===== config.mk =====
export PLATFORM = asap7
export DESIGN_NAME = alu_secuenciador
export DESIGN_NICKNAME = d
export VERILOG_FILES = /design/src/rtl/alu_secuenciador_pkg.sv /design/src/rtl/alu_secuenciador_banco_registros.sv /design/src/rtl/alu_secuenciador.sv
export SDC_FILE = /design/constraint.sdc
export NUM_CORES = 1
export LEC_CHECK = 0
export ABC_AREA = 1
export BUFFER_PORTS_ARGS = -buffer_cell BUFx2_ASAP7_75t_R
export CORE_ASPECT_RATIO = 0.6
export CORE_UTILIZATION = 40
export CORNER = TC
export DETAILED_ROUTE_END_ITERATION = 6
export PLACE_DENSITY_LB_ADDON = 0.3
export SYNTH_ARGS = -nofsm -noshare
export SYNTH_HDL_FRONTEND = slang
export SYNTH_SLANG_ARGS = --single-unit
export TNS_END_PERCENT = 30

===== constraint.sdc =====
# times in ps, capacitances in fF
create_clock -name i_Clk -period 710 [get_ports i_Clk]
set_clock_uncertainty 20 [all_clocks]
set_input_delay 71 -clock i_Clk [delete_from_list [all_inputs] [get_ports i_Clk]]
set_output_delay 71 -clock i_Clk [all_outputs]
set_load 3 [all_outputs]

===== src/rtl/alu_secuenciador_pkg.sv =====
// alu_secuenciador_pkg: shared widths, opcode and FSM state encodings for the ALU sequencer.
package alu_secuenciador_pkg;
   localparam int DATA_W   = 8;
   localparam int ADDR_W   = 2;
   localparam int FLAG_W   = 3;
   localparam int OP_W     = 3;
   localparam int NUM_REGS = 1 << ADDR_W;
   typedef enum logic [OP_W-1:0] {
      OP_ADD, OP_SUB, OP_SHL, OP_SHR, OP_NOT, OP_AND, OP_OR, OP_XOR
   } opcode_e;
   typedef enum logic [1:0] {IDLE, LEER, EJECUTAR, ESCRIBIR} estado_e;
endpackage


===== src/rtl/alu_secuenciador_banco_registros.sv =====
// banco_registros: 4x8 register file, two asynchronous read ports, one write port.
module banco_registros
   import alu_secuenciador_pkg::*;
(
   input  logic              clk_i,
   input  logic              rst_n_i,
   input  logic              we_i,
   input  logic [ADDR_W-1:0] waddr_i,
   input  logic [DATA_W-1:0] wdata_i,
   input  logic [ADDR_W-1:0] raddr_a_i,
   output logic [DATA_W-1:0] rdata_a_o,
   input  logic [ADDR_W-1:0] raddr_b_i,
   output logic [DATA_W-1:0] rdata_b_o
);
   logic [DATA_W-1:0] regs_q [NUM_REGS];
   always_ff @(posedge clk_i or negedge rst_n_i) begin
      if (!rst_n_i) regs_q <= '{default: '0};
      else if (we_i) regs_q[waddr_i] <= wdata_i;
   end
   assign rdata_a_o = regs_q[raddr_a_i];
   assign rdata_b_o = regs_q[raddr_b_i];
endmodule


===== src/rtl/alu_secuenciador.sv =====
// alu_secuenciador: sequences read / execute / write-back of register commands around an external ALU.
module alu_secuenciador
   import alu_secuenciador_pkg::*;
(
   input  logic                i_Clk,
   input  logic                i_Rst_n,
   input  logic                i_Valido,
   output logic                o_Listo,
   input  logic [OP_W-1:0]     i_Opcode,
   input  logic [ADDR_W-1:0]   i_Dir_A,
   input  logic [ADDR_W-1:0]   i_Dir_B,
   input  logic [ADDR_W-1:0]   i_Dir_D,
   input  logic                i_Usa_Inm,
   input  logic [DATA_W-1:0]   i_Inmediato,
   input  logic                i_Escribe_Ext,
   input  logic [ADDR_W-1:0]   i_Dir_Ext,
   input  logic [DATA_W-1:0]   i_Dato_Ext,
   output logic [OP_W:0]       o_Control_ALU,
   output logic [2*DATA_W-1:0] o_Operandos,
   input  logic [DATA_W-1:0]   i_Resultado,
   input  logic [FLAG_W-1:0]   i_Banderas,
   output logic [DATA_W-1:0]   o_Dato,
   output logic [FLAG_W-1:0]   o_Banderas,
   output logic                o_Hecho
);
   estado_e             estado_q;
   logic [OP_W-1:0]     opcode_q;
   logic [ADDR_W-1:0]   dir_a_q, dir_b_q, dir_d_q;
   logic                usa_inm_q, en_q, listo_q, hecho_q;
   logic [DATA_W-1:0]   inm_q, dato_q, rd_a, rd_b, wdata;
   logic [2*DATA_W-1:0] operandos_q;
   logic [FLAG_W-1:0]   banderas_q;
   logic [ADDR_W-1:0]   waddr;
   logic                we, wb;
   // The single write port is shared: external loads only happen in IDLE, write-back only in ESCRIBIR.
   assign wb    = estado_q == ESCRIBIR;
   assign we    = wb || (estado_q == IDLE && i_Escribe_Ext);
   assign waddr = wb ? dir_d_q : i_Dir_Ext;
   assign wdata = wb ? i_Resultado : i_Dato_Ext;
   banco_registros u_banco (
      .clk_i     (i_Clk),
      .rst_n_i   (i_Rst_n),
      .we_i      (we),
      .waddr_i   (waddr),
      .wdata_i   (wdata),
      .raddr_a_i (dir_a_q),
      .rdata_a_o (rd_a),
      .raddr_b_i (dir_b_q),
      .rdata_b_o (rd_b)
   );
   always_ff @(posedge i_Clk or negedge i_Rst_n) begin
      if (!i_Rst_n) begin
         estado_q    <= IDLE;
         opcode_q    <= '0;
         dir_a_q     <= '0;
         dir_b_q     <= '0;
         dir_d_q     <= '0;
         usa_inm_q   <= 1'b0;
         inm_q       <= '0;
         en_q        <= 1'b0;
         listo_q     <= 1'b1;
         hecho_q     <= 1'b0;
         operandos_q <= '0;
         dato_q      <= '0;
         banderas_q  <= '0;
      end else begin
         hecho_q <= estado_q == ESCRIBIR;
         case (estado_q)
            IDLE: if (i_Valido) begin
               opcode_q  <= i_Opcode;
               dir_a_q   <= i_Dir_A;
               dir_b_q   <= i_Dir_B;
               dir_d_q   <= i_Dir_D;
               usa_inm_q <= i_Usa_Inm;
               inm_q     <= i_Inmediato;
               listo_q   <= 1'b0;
               estado_q  <= LEER;
            end
            LEER: begin
               operandos_q <= {usa_inm_q ? inm_q : rd_b, rd_a};
               en_q        <= 1'b1;
               estado_q    <= EJECUTAR;
            end
            EJECUTAR: begin
               en_q     <= 1'b0;
               estado_q <= ESCRIBIR;
            end
            default: begin
               dato_q     <= i_Resultado;
               banderas_q <= i_Banderas;
               listo_q    <= 1'b1;
               estado_q   <= IDLE;
            end
         endcase
      end
   end
   assign o_Listo       = listo_q;
   assign o_Control_ALU = {en_q, opcode_q};
   assign o_Operandos   = operandos_q;
   assign o_Dato        = dato_q;
   assign o_Banderas    = banderas_q;
   assign o_Hecho       = hecho_q;
endmodule


==> results list, run 1 <==
* Ports: 76
* Max-slew headroom at the worst pin: 29.1%
- Terminus of the critical flop-to-flop path: u_banco.regs_q[6]$_DFFE_PN0P_
* Area of the die: 235 um^2
* Wire length of the first global-routing pass: 2.26 mm
* Sum of net half-perimeters after detailed placement: between 1 and 1.5 mm
- Cell with the largest stage delay on the worst path: DFFASRHQNx1
- Gates resized, CTS repair: 0
- Global placement routability congestion: 0.555
* Row count: 37
- Startpoint class of the critical path: flip-flop
- In this run the most critical hold path is launched from i_Inmediato[1].
- The run finished with clean final reports.
- For this run, design rule violations remaining after detail routing come to 0.
- Setup slack on the worst reg-to-reg path comes out at 274 ps.
* Floorplan core area: 170 um^2
- Setup repair after global routing left no endpoint under its margin.
- Summing every instance area after synthesis gives 70.4 um^2.
- For this run, the leading register cell type out of synthesis is DFFASRHQNx1.
- Simple-gate share of the synthesized area: a little over a fifth
* Largest incremental delay on the critical path: 124 ps
* Pin count of the biggest net entering global routing: 45
- Timing would allow up to ~2300 MHz.
* Per-cell routed wire length: slightly below 2 um
- Peak VDD IR: 0.00235 V
- Most frequent cells after synthesis: DFFASRHQNx1, INVx1, AO21x1
- Worst Tran Pin Value: 227 ps
* Count leader, synth: DFFASRHQNx1
* Cell types occupying the most area after synthesis: DFFASRHQNx1, AO21x1, OAI21x1, NOR2x1, INVx1
* Net total in the final layout: 698
- Fraction of synthesized cell area taken by the top area cell type: 44.2%
- For this run, the detailed router's first-pass iteration total came to 3.
- Summed over all layers, the global routing overflow is 0.
* Dominant combinational cell family by area after synthesis: compound AO/OA/AOI/OAI gates
- Hold Crit Depth: 2
* MaxCap Viol Count: 0
- TritonCTS built the clock tree.
- CTS sink count: 82
- The final count of pins violating max slew was 0.
* Master cell of the clock root buffer: BUFx4
- Final period demand of the worst path: 436 ps
- The clock passes through at most 2 buffers.
- Ant diodes: 0
* Final Total Pwr: 0.000878 W
- Worst Setup End Kind: flip-flop
- For this configuration, the core starts out at a cell density of 41.3%.
- For this run, the total global-route usage over all layers was measured as 7.60%.
* Critical Path, Cell by Cell: NOR2x2 -> BUFx3 -> INVx3 -> OAI21x1 -> NAND2x2 -> NOR3x1 -> NOR2x1
- The synthesized netlist devotes 0% of its cell area to adder and majority cells.
- At the worst endpoint, the required time is around 740 ps.
* Area share of xor/xnor cells in the synthesized design: 0%
- Post-CTS Setup Bufs: 0
- Total routed wirelength: 1.42 mm
* YS warnings: 1
- The clock reaches the later pin of the worst-skew pair after ~65 ps.
* Ratio of routed vias to standard cells: between 6 and 7
* Final core utilization: between 40% and 50%
- Number of global-route vias before repair: 4564
* H-tree depth reported by CTS: 3
- Relative to the synthesized area, the layout overhead comes to 15.9%.
- PwrDens: between 10000 and 15000 nW/um^2
* Number of hold-slack violations in the final timing report: 0
* Portion of the post-synthesis area used by sequential elements: 44.2%
- Antenna-violating nets left: 0
* Post-synthesis compound-gate area fraction: between 20 and 25%
* Final setup violation count: 0
- Synthesis produced 505 cells.
- Die Y-Extent: 12.3 um
- Cells with a size suffix above 1 make up 18.9% of the layout.
- The number of clock buffers added by TritonCTS is 9.
- Final TNS setup: 0 ps
* Path class of the lowest-slack min-delay path: primary input to flip-flop
- Cell type with the largest total area after synthesis: DFFASRHQNx1
- The worst setup path is of the flip-flop to flip-flop kind.
* Worst hold endpoint: inm_q[1]$_DFFE_PN0P_
* Clock Pin Slew Worst Setup and Hold Paths: between 20 and 25 ps
- After layout, the worst path uses 61.4% of the clock period.
- At the worst endpoint, the arrival time is ~460 ps.
- Summed over all cells, the static leakage comes to 47.3 nW.
- The average instance in the mapped netlist occupies 0.139 um^2.
- Async set-or-reset flop fraction in the synthesized netlist: 100%
- R2R Path Start: estado_q[1]$_DFFE_PN0P_
- Counting cells, the worst reg-to-reg path comes to 7.
* Highest net fanout along the worst path: 33
* Number of buffers added to fix hold violations after cts: 0
- Number of DRC violations after detailed-routing iteration 0: 85
- Count of state elements after synthesis: 82
- Library cells used by synthesis: 24
* Die W: 19.1 um
* Routed vias: slightly below 5000
- In this run the tool buffered the top-level ports with 75 buffer cells.
## registers in the layout, summed over array words and instances, names as in the netlist
name            count
o_Banderas          3
o_Dato              8
estado_q            2
o_Listo             1
dir_d_q             2
en_q                1
dir_b_q             2
inm_q               8
opcode_q            3
dir_a_q             2
o_Operandos        16
u_banco.regs_q     32
usa_inm_q           1
o_Hecho             1
## logic make-up (layout without fill, tap and decap cells)
kind of cell / after synthesis / count (layout)
other cells: 1 / 82
buf+inv: 116 / 190
compound gates: 163 / 163
simple gates: 143 / 143
flops: 82 / 82
## stage by stage
stage / hold slack, ps / worst slack, ps / cells / instance area (um^2)
after floorplan: 24.3 / 434 / 586 / 73.9
after detailed placement: 37.3 / 273 / 707 / 78.8
after CTS: 0.449 / 274 / 723 / 80.8
after global routing: 0.00296 / 260 / 734 / 81.6
after global placement: 36.8 / 287 / 707 / 78.8
final: 3.82 / 274 / 734 / 81.6
## area by class of cell
type / instances / area [um^2]
multi-input cells: 306 / 32.4
flip-flops and latches: 82 / 31.1
inverters: 83 / 3.67
clock buffers: 16 / 2.00
well taps: 74 / 2.16
fillers: 887 / 88.9
repair buffers: 91 / 6.71
tie cells: 82 / 3.59
## placed cells by master (no fill, tap or decap)
| master | n |
|---|---|
| NOR2x2 | 3 |
| BUFx3 | 5 |
| BUFx2 | 88 |
| AND2x2 | 2 |
| NOR2x1 | 65 |
| BUFx8 | 3 |
| AOI21x1 | 25 |
| BUFx10 | 2 |
| BUFx4 | 9 |
| INVx2 | 1 |
| INVx1 | 81 |
| DFFASRHQNx1 | 82 |
| NAND3x1 | 17 |
| NAND2x1 | 28 |
| NAND2x2 | 2 |
| TIEHIx1 | 82 |
| OR3x1 | 8 |
| AND3x1 | 1 |
| OAI21x1 | 51 |
| OA21x2 | 9 |
| AOI22x1 | 8 |
| AO21x1 | 70 |
| NOR3x1 | 17 |
| INVx3 | 1 |
## metal layers
metal  GRT usage (%)  up-vias  routed length (um)
M4              2.62       58                 122
M5              2.08        2                  46
M2              18.1     2693                 585
M7                 0        -                   0
M3              14.5      253                 662
M6                 0        0                   0
M1                 -     1833                   -
## how the worst max path moves through the flow
stage	from	cells past startpoint	to	slack (ps)
after detailed placement	estado_q[1]$_DFFE_PN0P_	7	u_banco.regs_q[6]$_DFFE_PN0P_	273
after floorplan	estado_q[0]$_DFFE_PN0P_	8	u_banco.regs_q[0]$_DFFE_PN0P_	434
after CTS	estado_q[1]$_DFFE_PN0P_	7	u_banco.regs_q[6]$_DFFE_PN0P_	274
after global placement	estado_q[1]$_DFFE_PN0P_	7	u_banco.regs_q[12]$_DFFE_PN0P_	287
final	estado_q[1]$_DFFE_PN0P_	7	u_banco.regs_q[6]$_DFFE_PN0P_	274
after global routing	estado_q[1]$_DFFE_PN0P_	7	u_banco.regs_q[6]$_DFFE_PN0P_	260
## critical path, delay by kind of cell, from the launching register on
kind	cells	cell delay [ps]
flops	1	124
buf+inv	2	81
compound gates	1	24
simple gates	4	148
## where the power goes
part,total [W],internal (W),leakage (nW),switching (W)
registers,0.000309,0.000234,14.3,0.0000746
clock network,0.0000964,0.0000513,2.54,0.0000451
logic,0.000472,0.000179,30.5,0.000293
total,0.000878,0.000465,47.3,0.000413
Note: power is estimated with default switching activity, not from simulation.
==> inputs of run 2 (changes only) <==
--- a/config.mk
+++ b/config.mk
@@ -5,7 +5,7 @@
 export SDC_FILE = /design/constraint.sdc
 export NUM_CORES = 1
 export LEC_CHECK = 0
-export ABC_AREA = 1
+export ABC_AREA = 0
 export BUFFER_PORTS_ARGS = -buffer_cell BUFx2_ASAP7_75t_R
 export CORE_ASPECT_RATIO = 0.6
 export CORE_UTILIZATION = 40
==> constraint.sdc (replaced) <==
# times in ps, capacitances in fF
create_clock -name i_Clk -period 430 [get_ports i_Clk]
set_clock_uncertainty 20 [all_clocks]
set_input_delay 43 -clock i_Clk [delete_from_list [all_inputs] [get_ports i_Clk]]
set_output_delay 43 -clock i_Clk [all_outputs]
set_load 3 [all_outputs]
==> run 2 against run 1 <==
- combinational power increased by 44%
- synthesized cell count decreased by 10%
- die area decreased by 7.3%
- global-route usage rose by 0.28 points
- utilization grew 2.3 points
- critical path depth down 2
- clock-buffer cell count fell by 4
- critical path type unchanged
- critical endpoint is now u_banco.regs_q[23]$_DFFE_PN0P_
- largest cell class is now registers
==> results list, run 2 <==
- For this design the ratio of total power to cell area is ~17000 nW/um^2.
- The H-tree was split into 3 levels.
- After synthesis, the most frequently instantiated cells are DFFASRHQNx1, INVx1, NAND2x1.
- In the final layout, flip-flops and latches occupy between 30 and 40 um^2.
* Clock Pin Slew Worst Setup and Hold Paths: 26 ps
- The die covers 218 um^2.
- Global routing used 7.88% of the available tracks.
- Pins Over Slew Limit: 0
- Antenna-violating nets left: 0
- Count leader, synth: DFFASRHQNx1
- In this run the worst path has a maximum fanout of 14.
- Number of hold-slack violations in the final timing report: 0
- Total routed wirelength: between 1 and 1.5 mm
- Worst Tran Pin Value: 182 ps
* Source-to-sink clock delay at the later pin of the worst-skew pair: 66 ps
- Worst Setup End Kind: flip-flop
- Largest register FFs: 32
- Total placed cells including tap cells: 662
- Most flop-heavy register: u_banco.regs_q
- The signal on the critical path passes through OR2x2 -> INVx1 -> AO21x1 -> AOI211x1 -> AOI21x1.
- Dividing the detail-routed via count by the number of cells gives 6.55.
- The via count of the first global-routing pass is approximately 4700.
- Portion of the post-synthesis area used by sequential elements: 48.2%
- Largest incremental delay on the critical path: about 110 ps
- The cell area that synthesis handed to floorplanning was approximately 64 um^2.
- Among all stages on the critical path, the largest delay is contributed by DFFASRHQNx1.
- P&R area growth vs syn: 23.7%
- Final period demand of the worst path: between 300 and 400 ps
- The run finished with clean final reports.
- Final setup violation count: 0
- The final critical path takes up between 80% and 90% of the cycle.
* Most frequent standard cell in the layout excluding fill and tap cells: BUFx2
- The worst pin sits at a relative slew slack of 43.1%.
- Path class of the lowest-slack min-delay path: primary input to async pin
* Share of layout cells above drive strength 1: between 30% and 40%
- Setup repair after global routing left no endpoint under its margin.
- Number of cells on the worst reg-to-reg path: 5
- In the final layout, the multi-input gates occupy about 27 um^2.
* Pin count of the biggest net entering global routing: 33
- For this run, the post-layout net count is ~700.
* Clock Tree Buf Depth: 2
* Ant diodes: 0
- Instance count on the critical path: 5
- The first global-routing pass estimated 2.23 mm of wire.
- Required time worst endpoint: 456 ps
- The tool flagged a number of max-cap violations equal to 0.
- Die Y-Extent: 11.8 um
* Post-CTS Setup Bufs: 0
* Filler cell count in the final layout: 852
- Row count: 36
- Detailed placement finished with a half-perimeter wire length of 1.02 mm.
- The worst setup path is of the flip-flop to flip-flop kind.
- Of all flip-flops after synthesis, the portion carrying an async set or reset was 100%.
- After global routing the overflow that remains totals 0.
- Buffers placed on the I/O ports in this run total 75.
* Fraction of synthesized cell area taken by the top area cell type: about 48%
- Post-Layout Cell Count: 731
- The pre-antenna-repair detailed-routing pass consisted of 4 iterations.
* Crit path max-delay family: flip-flops
- CTS tree: built
* Global placement routability congestion: 0.580
- YS warnings: 1
- The cell sitting at the root of the clock tree is a BUFx4.
- Count of state elements after synthesis: between 80 and 90
- The worst-case IR drop observed on VDD is 0.00434 V.
* Instance count of the mapped netlist: 454
- Leakage Power: 51.4 nW
* Most common flop cell mapped by yosys: DFFASRHQNx1
- Routed vias: 4790
* Library cells used by synthesis: 25
- Once the floorplan was initialized, standard cells occupied 40.5% of the core.
- For this run, design rule violations remaining after detail routing come to 0.
* Critical path arrival: 377 ps
- A synthesized cell averages 0.142 um^2.
* Cell type with the largest total area after synthesis: DFFASRHQNx1
* Cell types occupying the most area after synthesis: DFFASRHQNx1, OA211x2, NAND2x1, OA21x2, AO21x1
* Number of CTS-inserted buffers: 9
- In this run, the number of DRC markers left after iteration 0 of detailed routing was 100.
- The library cells used most frequently in the layout, excluding fill and tap cells, are BUFx2, DFFASRHQNx1, TIEHIx1.
- Final TNS setup: 0 ps
* Ports: 76
- Together, buffers and inverters on the worst path number 1.
* Per-cell routed wire length: 1.87 um
- The clock net in this run drives a total of 82 sinks.
* Floorplan core area: approximately 160 um^2
- The worst setup path is launched from a flip-flop.
- Highest attainable clock frequency: 2850 MHz
- Die W: 18.4 um
run 2: cell count changes after synthesis, moves of 10 or more:
| cell | delta |
|---|---|
| NOR3x1 | -15 |
| NAND3x1 | -17 |
| OAI21x1 | -49 |
| OA21x2 | +25 |
| AND2x2 | +11 |
| OA211x2 | +41 |
| NOR2x1 | -47 |
| AOI211x1 | +16 |
| NAND2x1 | +14 |
| OR3x1 | +10 |
| AO21x1 | -31 |
run 2: worst reg2reg max path, delay by kind of cell (launching register included):
| family | cells | stage delay [ps] |
|---|---|---|
| buf+inv | 1 | 61 |
| compound gates | 3 | 86 |
| simple gates | 1 | 60 |
| flops | 1 | 105 |
run 2: cell type report:
cell class	instances	share of cell area (%)
clock buffers	12	1.88
well taps	72	2.63
inverters	73	4.01
tie cells	82	4.50
flip-flops and latches	82	39.0
multi-input cells	265	34.2
clock inverters	4	0.475
repair buffers	141	13.3
run 2: power breakdown:
group	internal [W]	switching (W)	total, W
clock network	0.0000701	0.0000836	0.000154
logic	0.000329	0.000351	0.000679
registers	0.000394	0.0000951	0.000489
run 2: worst paths after layout:
kind,start,to,slack [ps]
worst max-delay path,estado_q[0]$_DFFE_PN0P_,u_banco.regs_q[23]$_DFFE_PN0P_,79
worst min-delay path,i_Rst_n,o_Listo$_DFFE_PN1P_,3
worst max register to register,estado_q[0]$_DFFE_PN0P_,u_banco.regs_q[23]$_DFFE_PN0P_,79
worst min register to register,o_Listo$_DFFE_PN1P_,o_Listo$_DFFE_PN1P_,38
max in group asynchronous,i_Rst_n,o_Dato[7]$_DFFE_PN0N_,303
min in group i_Clk,i_Dir_B[0],dir_b_q[0]$_DFFE_PN0P_,6
run 2: cell families after synthesis:
group           count (synthesis)  synth area share (%)
other cells                     1                0.0678
xor+xnor                        1                 0.249
compound gates                150                  26.1
simple gates                  113                  15.8
flops                          82                  48.2
buf+inv                       106                  9.38
fa+ha+maj                       1                 0.204
run 2: stage by stage:
stage	hold WS (ps)	total power (W)	setup WS [ps]	instance area (um^2)	util (%)
2_1_floorplan	-3.67	0.00107	155	68.0	-
3_3_place_gp	39.1	0.00116	86.8	74.0	46.5
3_5_place_dp	39.6	0.00117	81.3	74.0	46.5
4_1_cts	1.82	0.00133	81.7	79.7	50.1
5_1_grt	3.82	0.00137	64.5	79.7	50.1
6_report	3.23	0.00132	79.3	79.7	50.1
run 2: repair_timing:
item | in CTS | in global routing
hold buffers | 53 | 0
resized for setup | 0 | 0
hold endpoints to repair | 54 | 0
run 2: per-layer routing:
layer / up-vias / routed length, um / global-route usage, %
M1: 1826 / - / -
M7: - / 0 / 0
M5: 0 / 45 / 1.72
M3: 262 / 652 / 15.7
M2: 2642 / 558 / 18.5
M4: 60 / 106 / 2.58
M6: 0 / 0 / 0
==> inputs of run 3 (changes only) <==
--- a/config.mk
+++ b/config.mk
@@ -5,7 +5,7 @@
 export SDC_FILE = /design/constraint.sdc
 export NUM_CORES = 1
 export LEC_CHECK = 0
-export ABC_AREA = 0
+export ABC_AREA = 1
 export BUFFER_PORTS_ARGS = -buffer_cell BUFx2_ASAP7_75t_R
 export CORE_ASPECT_RATIO = 0.6
 export CORE_UTILIZATION = 40
==> constraint.sdc (replaced) <==
# times in ps, capacitances in fF
create_clock -name i_Clk -period 280 [get_ports i_Clk]
set_clock_uncertainty 20 [all_clocks]
set_input_delay 28 -clock i_Clk [delete_from_list [all_inputs] [get_ports i_Clk]]
set_output_delay 28 -clock i_Clk [all_outputs]
set_load 3 [all_outputs]
==> run 3 against run 2 <==
- the flow now finishes with violations (setup timing)
- worst hold slack better by 0.15 ps
- critical path depth increased by 2
- sequential share of layout area decreased by 5.9 points
- die area rose by 7.9%
- sequential power is 50% higher
- combinational power rose by 130%
- largest cell class is now multi-input combinational cells
==> results list, run 3 (same netlist as run 1, synthesis figures left out) <==
- Max-slew headroom at the worst pin: a little over two thirds
- Along the worst path, the maximum fanout reaches 6.
- TritonCTS built the clock tree.
- Number of global-route vias before repair: 5312
- The worst-case IR drop observed on VDD is 0.00600 V.
- The count of cells in the finished layout, fillers not included, comes to 859.
- Ratio of final minimum period to clock period: 103%
* Top library cells by usage in the layout, fill and taps aside: BUFx2, DFFASRHQNx1, TIEHIx1
- The number of antenna diodes in the final layout is 0.
* Largest incremental delay on the critical path: 79 ps
* Antenna-violating nets left: 0
* Pins Over Slew Limit: 0
- The signal on the critical path passes through BUFx6f -> OAI21x1 -> OAI21x1 -> NAND2x2 -> BUFx12f -> NOR3x2 -> NOR2x1.
- Buf+Inv Stages, Crit Path: 2
- Grt ovf: 0
* Pin count of the biggest net entering global routing: 44
* Hold Worst Slack: 3.38 ps
- Cell occurring most often along the worst timing path: OAI21x1
- DRT Pass-1 Iters: 4
* Violated checks: setup timing
* Clock Tree Buf Depth: 2
* Startpoint class of the critical path: flip-flop
- Worst Setup End Kind: flip-flop
- Final setup violation count: 20
- Cell with the largest stage delay on the worst path: DFFASRHQNx1
- In this run the number of H-tree levels came out at 3.
- Worst Tran Pin Value: 97.4 ps
- Number of hold-slack violations in the final timing report: 0
- Most flop-heavy register: u_banco.regs_q
* Leakage Power: 62.7 nW
- Routability-driven placement finished with a final weighted congestion of between 0.5 and 0.6.
- After detailed routing, the number of remaining DRC violations is 0.
* Row count: 37
- Clock tree synthesis found a total of 82 sinks.
- The number of placed instances, taps included, is between 700 and 800.
- Total routed wirelength: roughly 1.6 mm
- The register with the most flip-flops in the layout has 32 of them.
- After detailed routing, the average wire length per cell comes to 1.82 um.
- From synthesis to final layout, the design area changed by 33.4%.
- 76 I/O pins were placed.
* Master cell of the clock root buffer: BUFx4
* Net total in the final layout: 824
- The first global-routing pass estimated 2.53 mm of wire.
- The flow ran to the end, but the final reports show violations.
- Clock Pin Slew Worst Setup and Hold Paths: 25 ps
- The critical path in this run is classified as flip-flop to flip-flop.
- Sum of net half-perimeters after detailed placement: 1.15 mm
- Unrepaired setup endpoints after global routing: yes
- Die W: 19.1 um
- Highest attainable clock frequency: 3480 MHz
* Effective utilization at floorplan: 41.3%
- PwrDens: 26500 nW/um^2
- Number of CTS-inserted buffers: 9
* MaxCap Viol Count: 0
* Count of input and output buffers: 75
* Area of the die: 235 um^2
- Path class of the lowest-slack min-delay path: primary input to flip-flop
- The worst path in the final design needs a cycle of approximately 290 ps, including I/O delays and setup.
- Share of layout cells above drive strength 1: 33.1%
- Routed vias: 5364
* Ratio of routed vias to standard cells: 6.24
- Die Y-Extent: 12.3 um
* Most frequent standard cell in the layout excluding fill and tap cells: BUFx2
* Critical path arrival: 314 ps
* Crit path max-delay family: flip-flops
- Summed over all failing endpoints, the final setup total negative slack is -86.8 ps.
* Required time worst endpoint: 306 ps
- At the later pin of the worst-skew pair, clock insertion delay measures 66 ps.
- Once layout is complete, the utilization of the core stands at a little under three fifths.
- In this run, the number of DRC markers left after iteration 0 of detailed routing was around 80.
- Gr usage total: 8.45%
* Pre-CTS setup slack: -9.61 ps
* Floorplan core area: 170 um^2
- Once routing completed, OpenROAD measured the worst setup slack at -7.63 ps.
run 3: cell count changes in the layout (fill, tap and decap cells not counted), sizes merged, moves of 17 or more:
| cell | change |
|---|---|
| AO21 | +31 |
| OA21 | -25 |
| BUF | +77 |
| NAND3 | +17 |
| OA211 | -41 |
| NOR2 | +50 |
| OAI21 | +49 |
run 3: worst register-to-register path, stage delays in order, from the launching register on:
cell and delay [ps]:
DFFASRHQNx1 79, BUFx6f 32, OAI21x1 20, OAI21x1 25
NAND2x2 30, BUFx12f 26, NOR3x2 23, NOR2x1 13
run 3: final timing paths:
check,from,endpoint,slack [ps],cells after the start
setup / recovery,estado_q[1]$_DFFE_PN0P_,u_banco.regs_q[4]$_DFFE_PN0P_,-8,7
hold / removal,i_Resultado[4],o_Dato[4]$_DFFE_PN0N_,3,5
setup reg to reg,estado_q[1]$_DFFE_PN0P_,u_banco.regs_q[4]$_DFFE_PN0P_,-8,7
hold reg to reg,o_Dato[2]$_DFFE_PN0N_,o_Dato[2]$_DFFE_PN0N_,36,1
max in group asynchronous,i_Rst_n,o_Listo$_DFFE_PN1P_,156,5
min in group asynchronous,i_Rst_n,dir_a_q[1]$_DFFE_PN0P_,11,5
run 3: layer usage:
layer	track usage (%)	share of wire, %	wire length (um)
M4	2.97	8.7	136
M6	0	0	0
M2	19.5	41	639
M7	0	0	0
M3	17.0	47	744
M5	1.90	3.0	47
run 3: final cells by class:
type | count | area, um^2
fill | 896 | 76.6
multi-input combinational | 306 | 33.1
sequential | 82 | 31.1
timing repair buffer | 217 | 18.7
inverter | 83 | 3.72
tie | 82 | 3.59
tap | 74 | 2.16
clock buffer | 13 | 1.34
clock inverter | 2 | 0.146
run 3: timing repair:
item / 4_1_cts / 5_1_grt
setup endpoints to repair: 24 / 49
gates cloned: 1 / 2
setup buffers: 2 / 0
endpoints found under the hold margin: 68 / 1
hold buffers: 100 / 1
pin swaps: 9 / 10
resized for setup: 10 / 8
run 3: metrics by stage:
step | instance area (um^2) | total power, W
global placement | 82.9 | 0.00211
detailed placement | 82.9 | 0.00213
CTS | 92.9 | 0.00246
global route | 93.9 | 0.00259
floorplan | 73.9 | 0.00185
finish | 93.9 | 0.00249
run 3: report_power, final:
part	switching, W	internal, W	total [W]
registers	0.000138	0.000594	0.000732
logic	0.000877	0.000681	0.00156
clock network	0.000115	0.0000861	0.000201
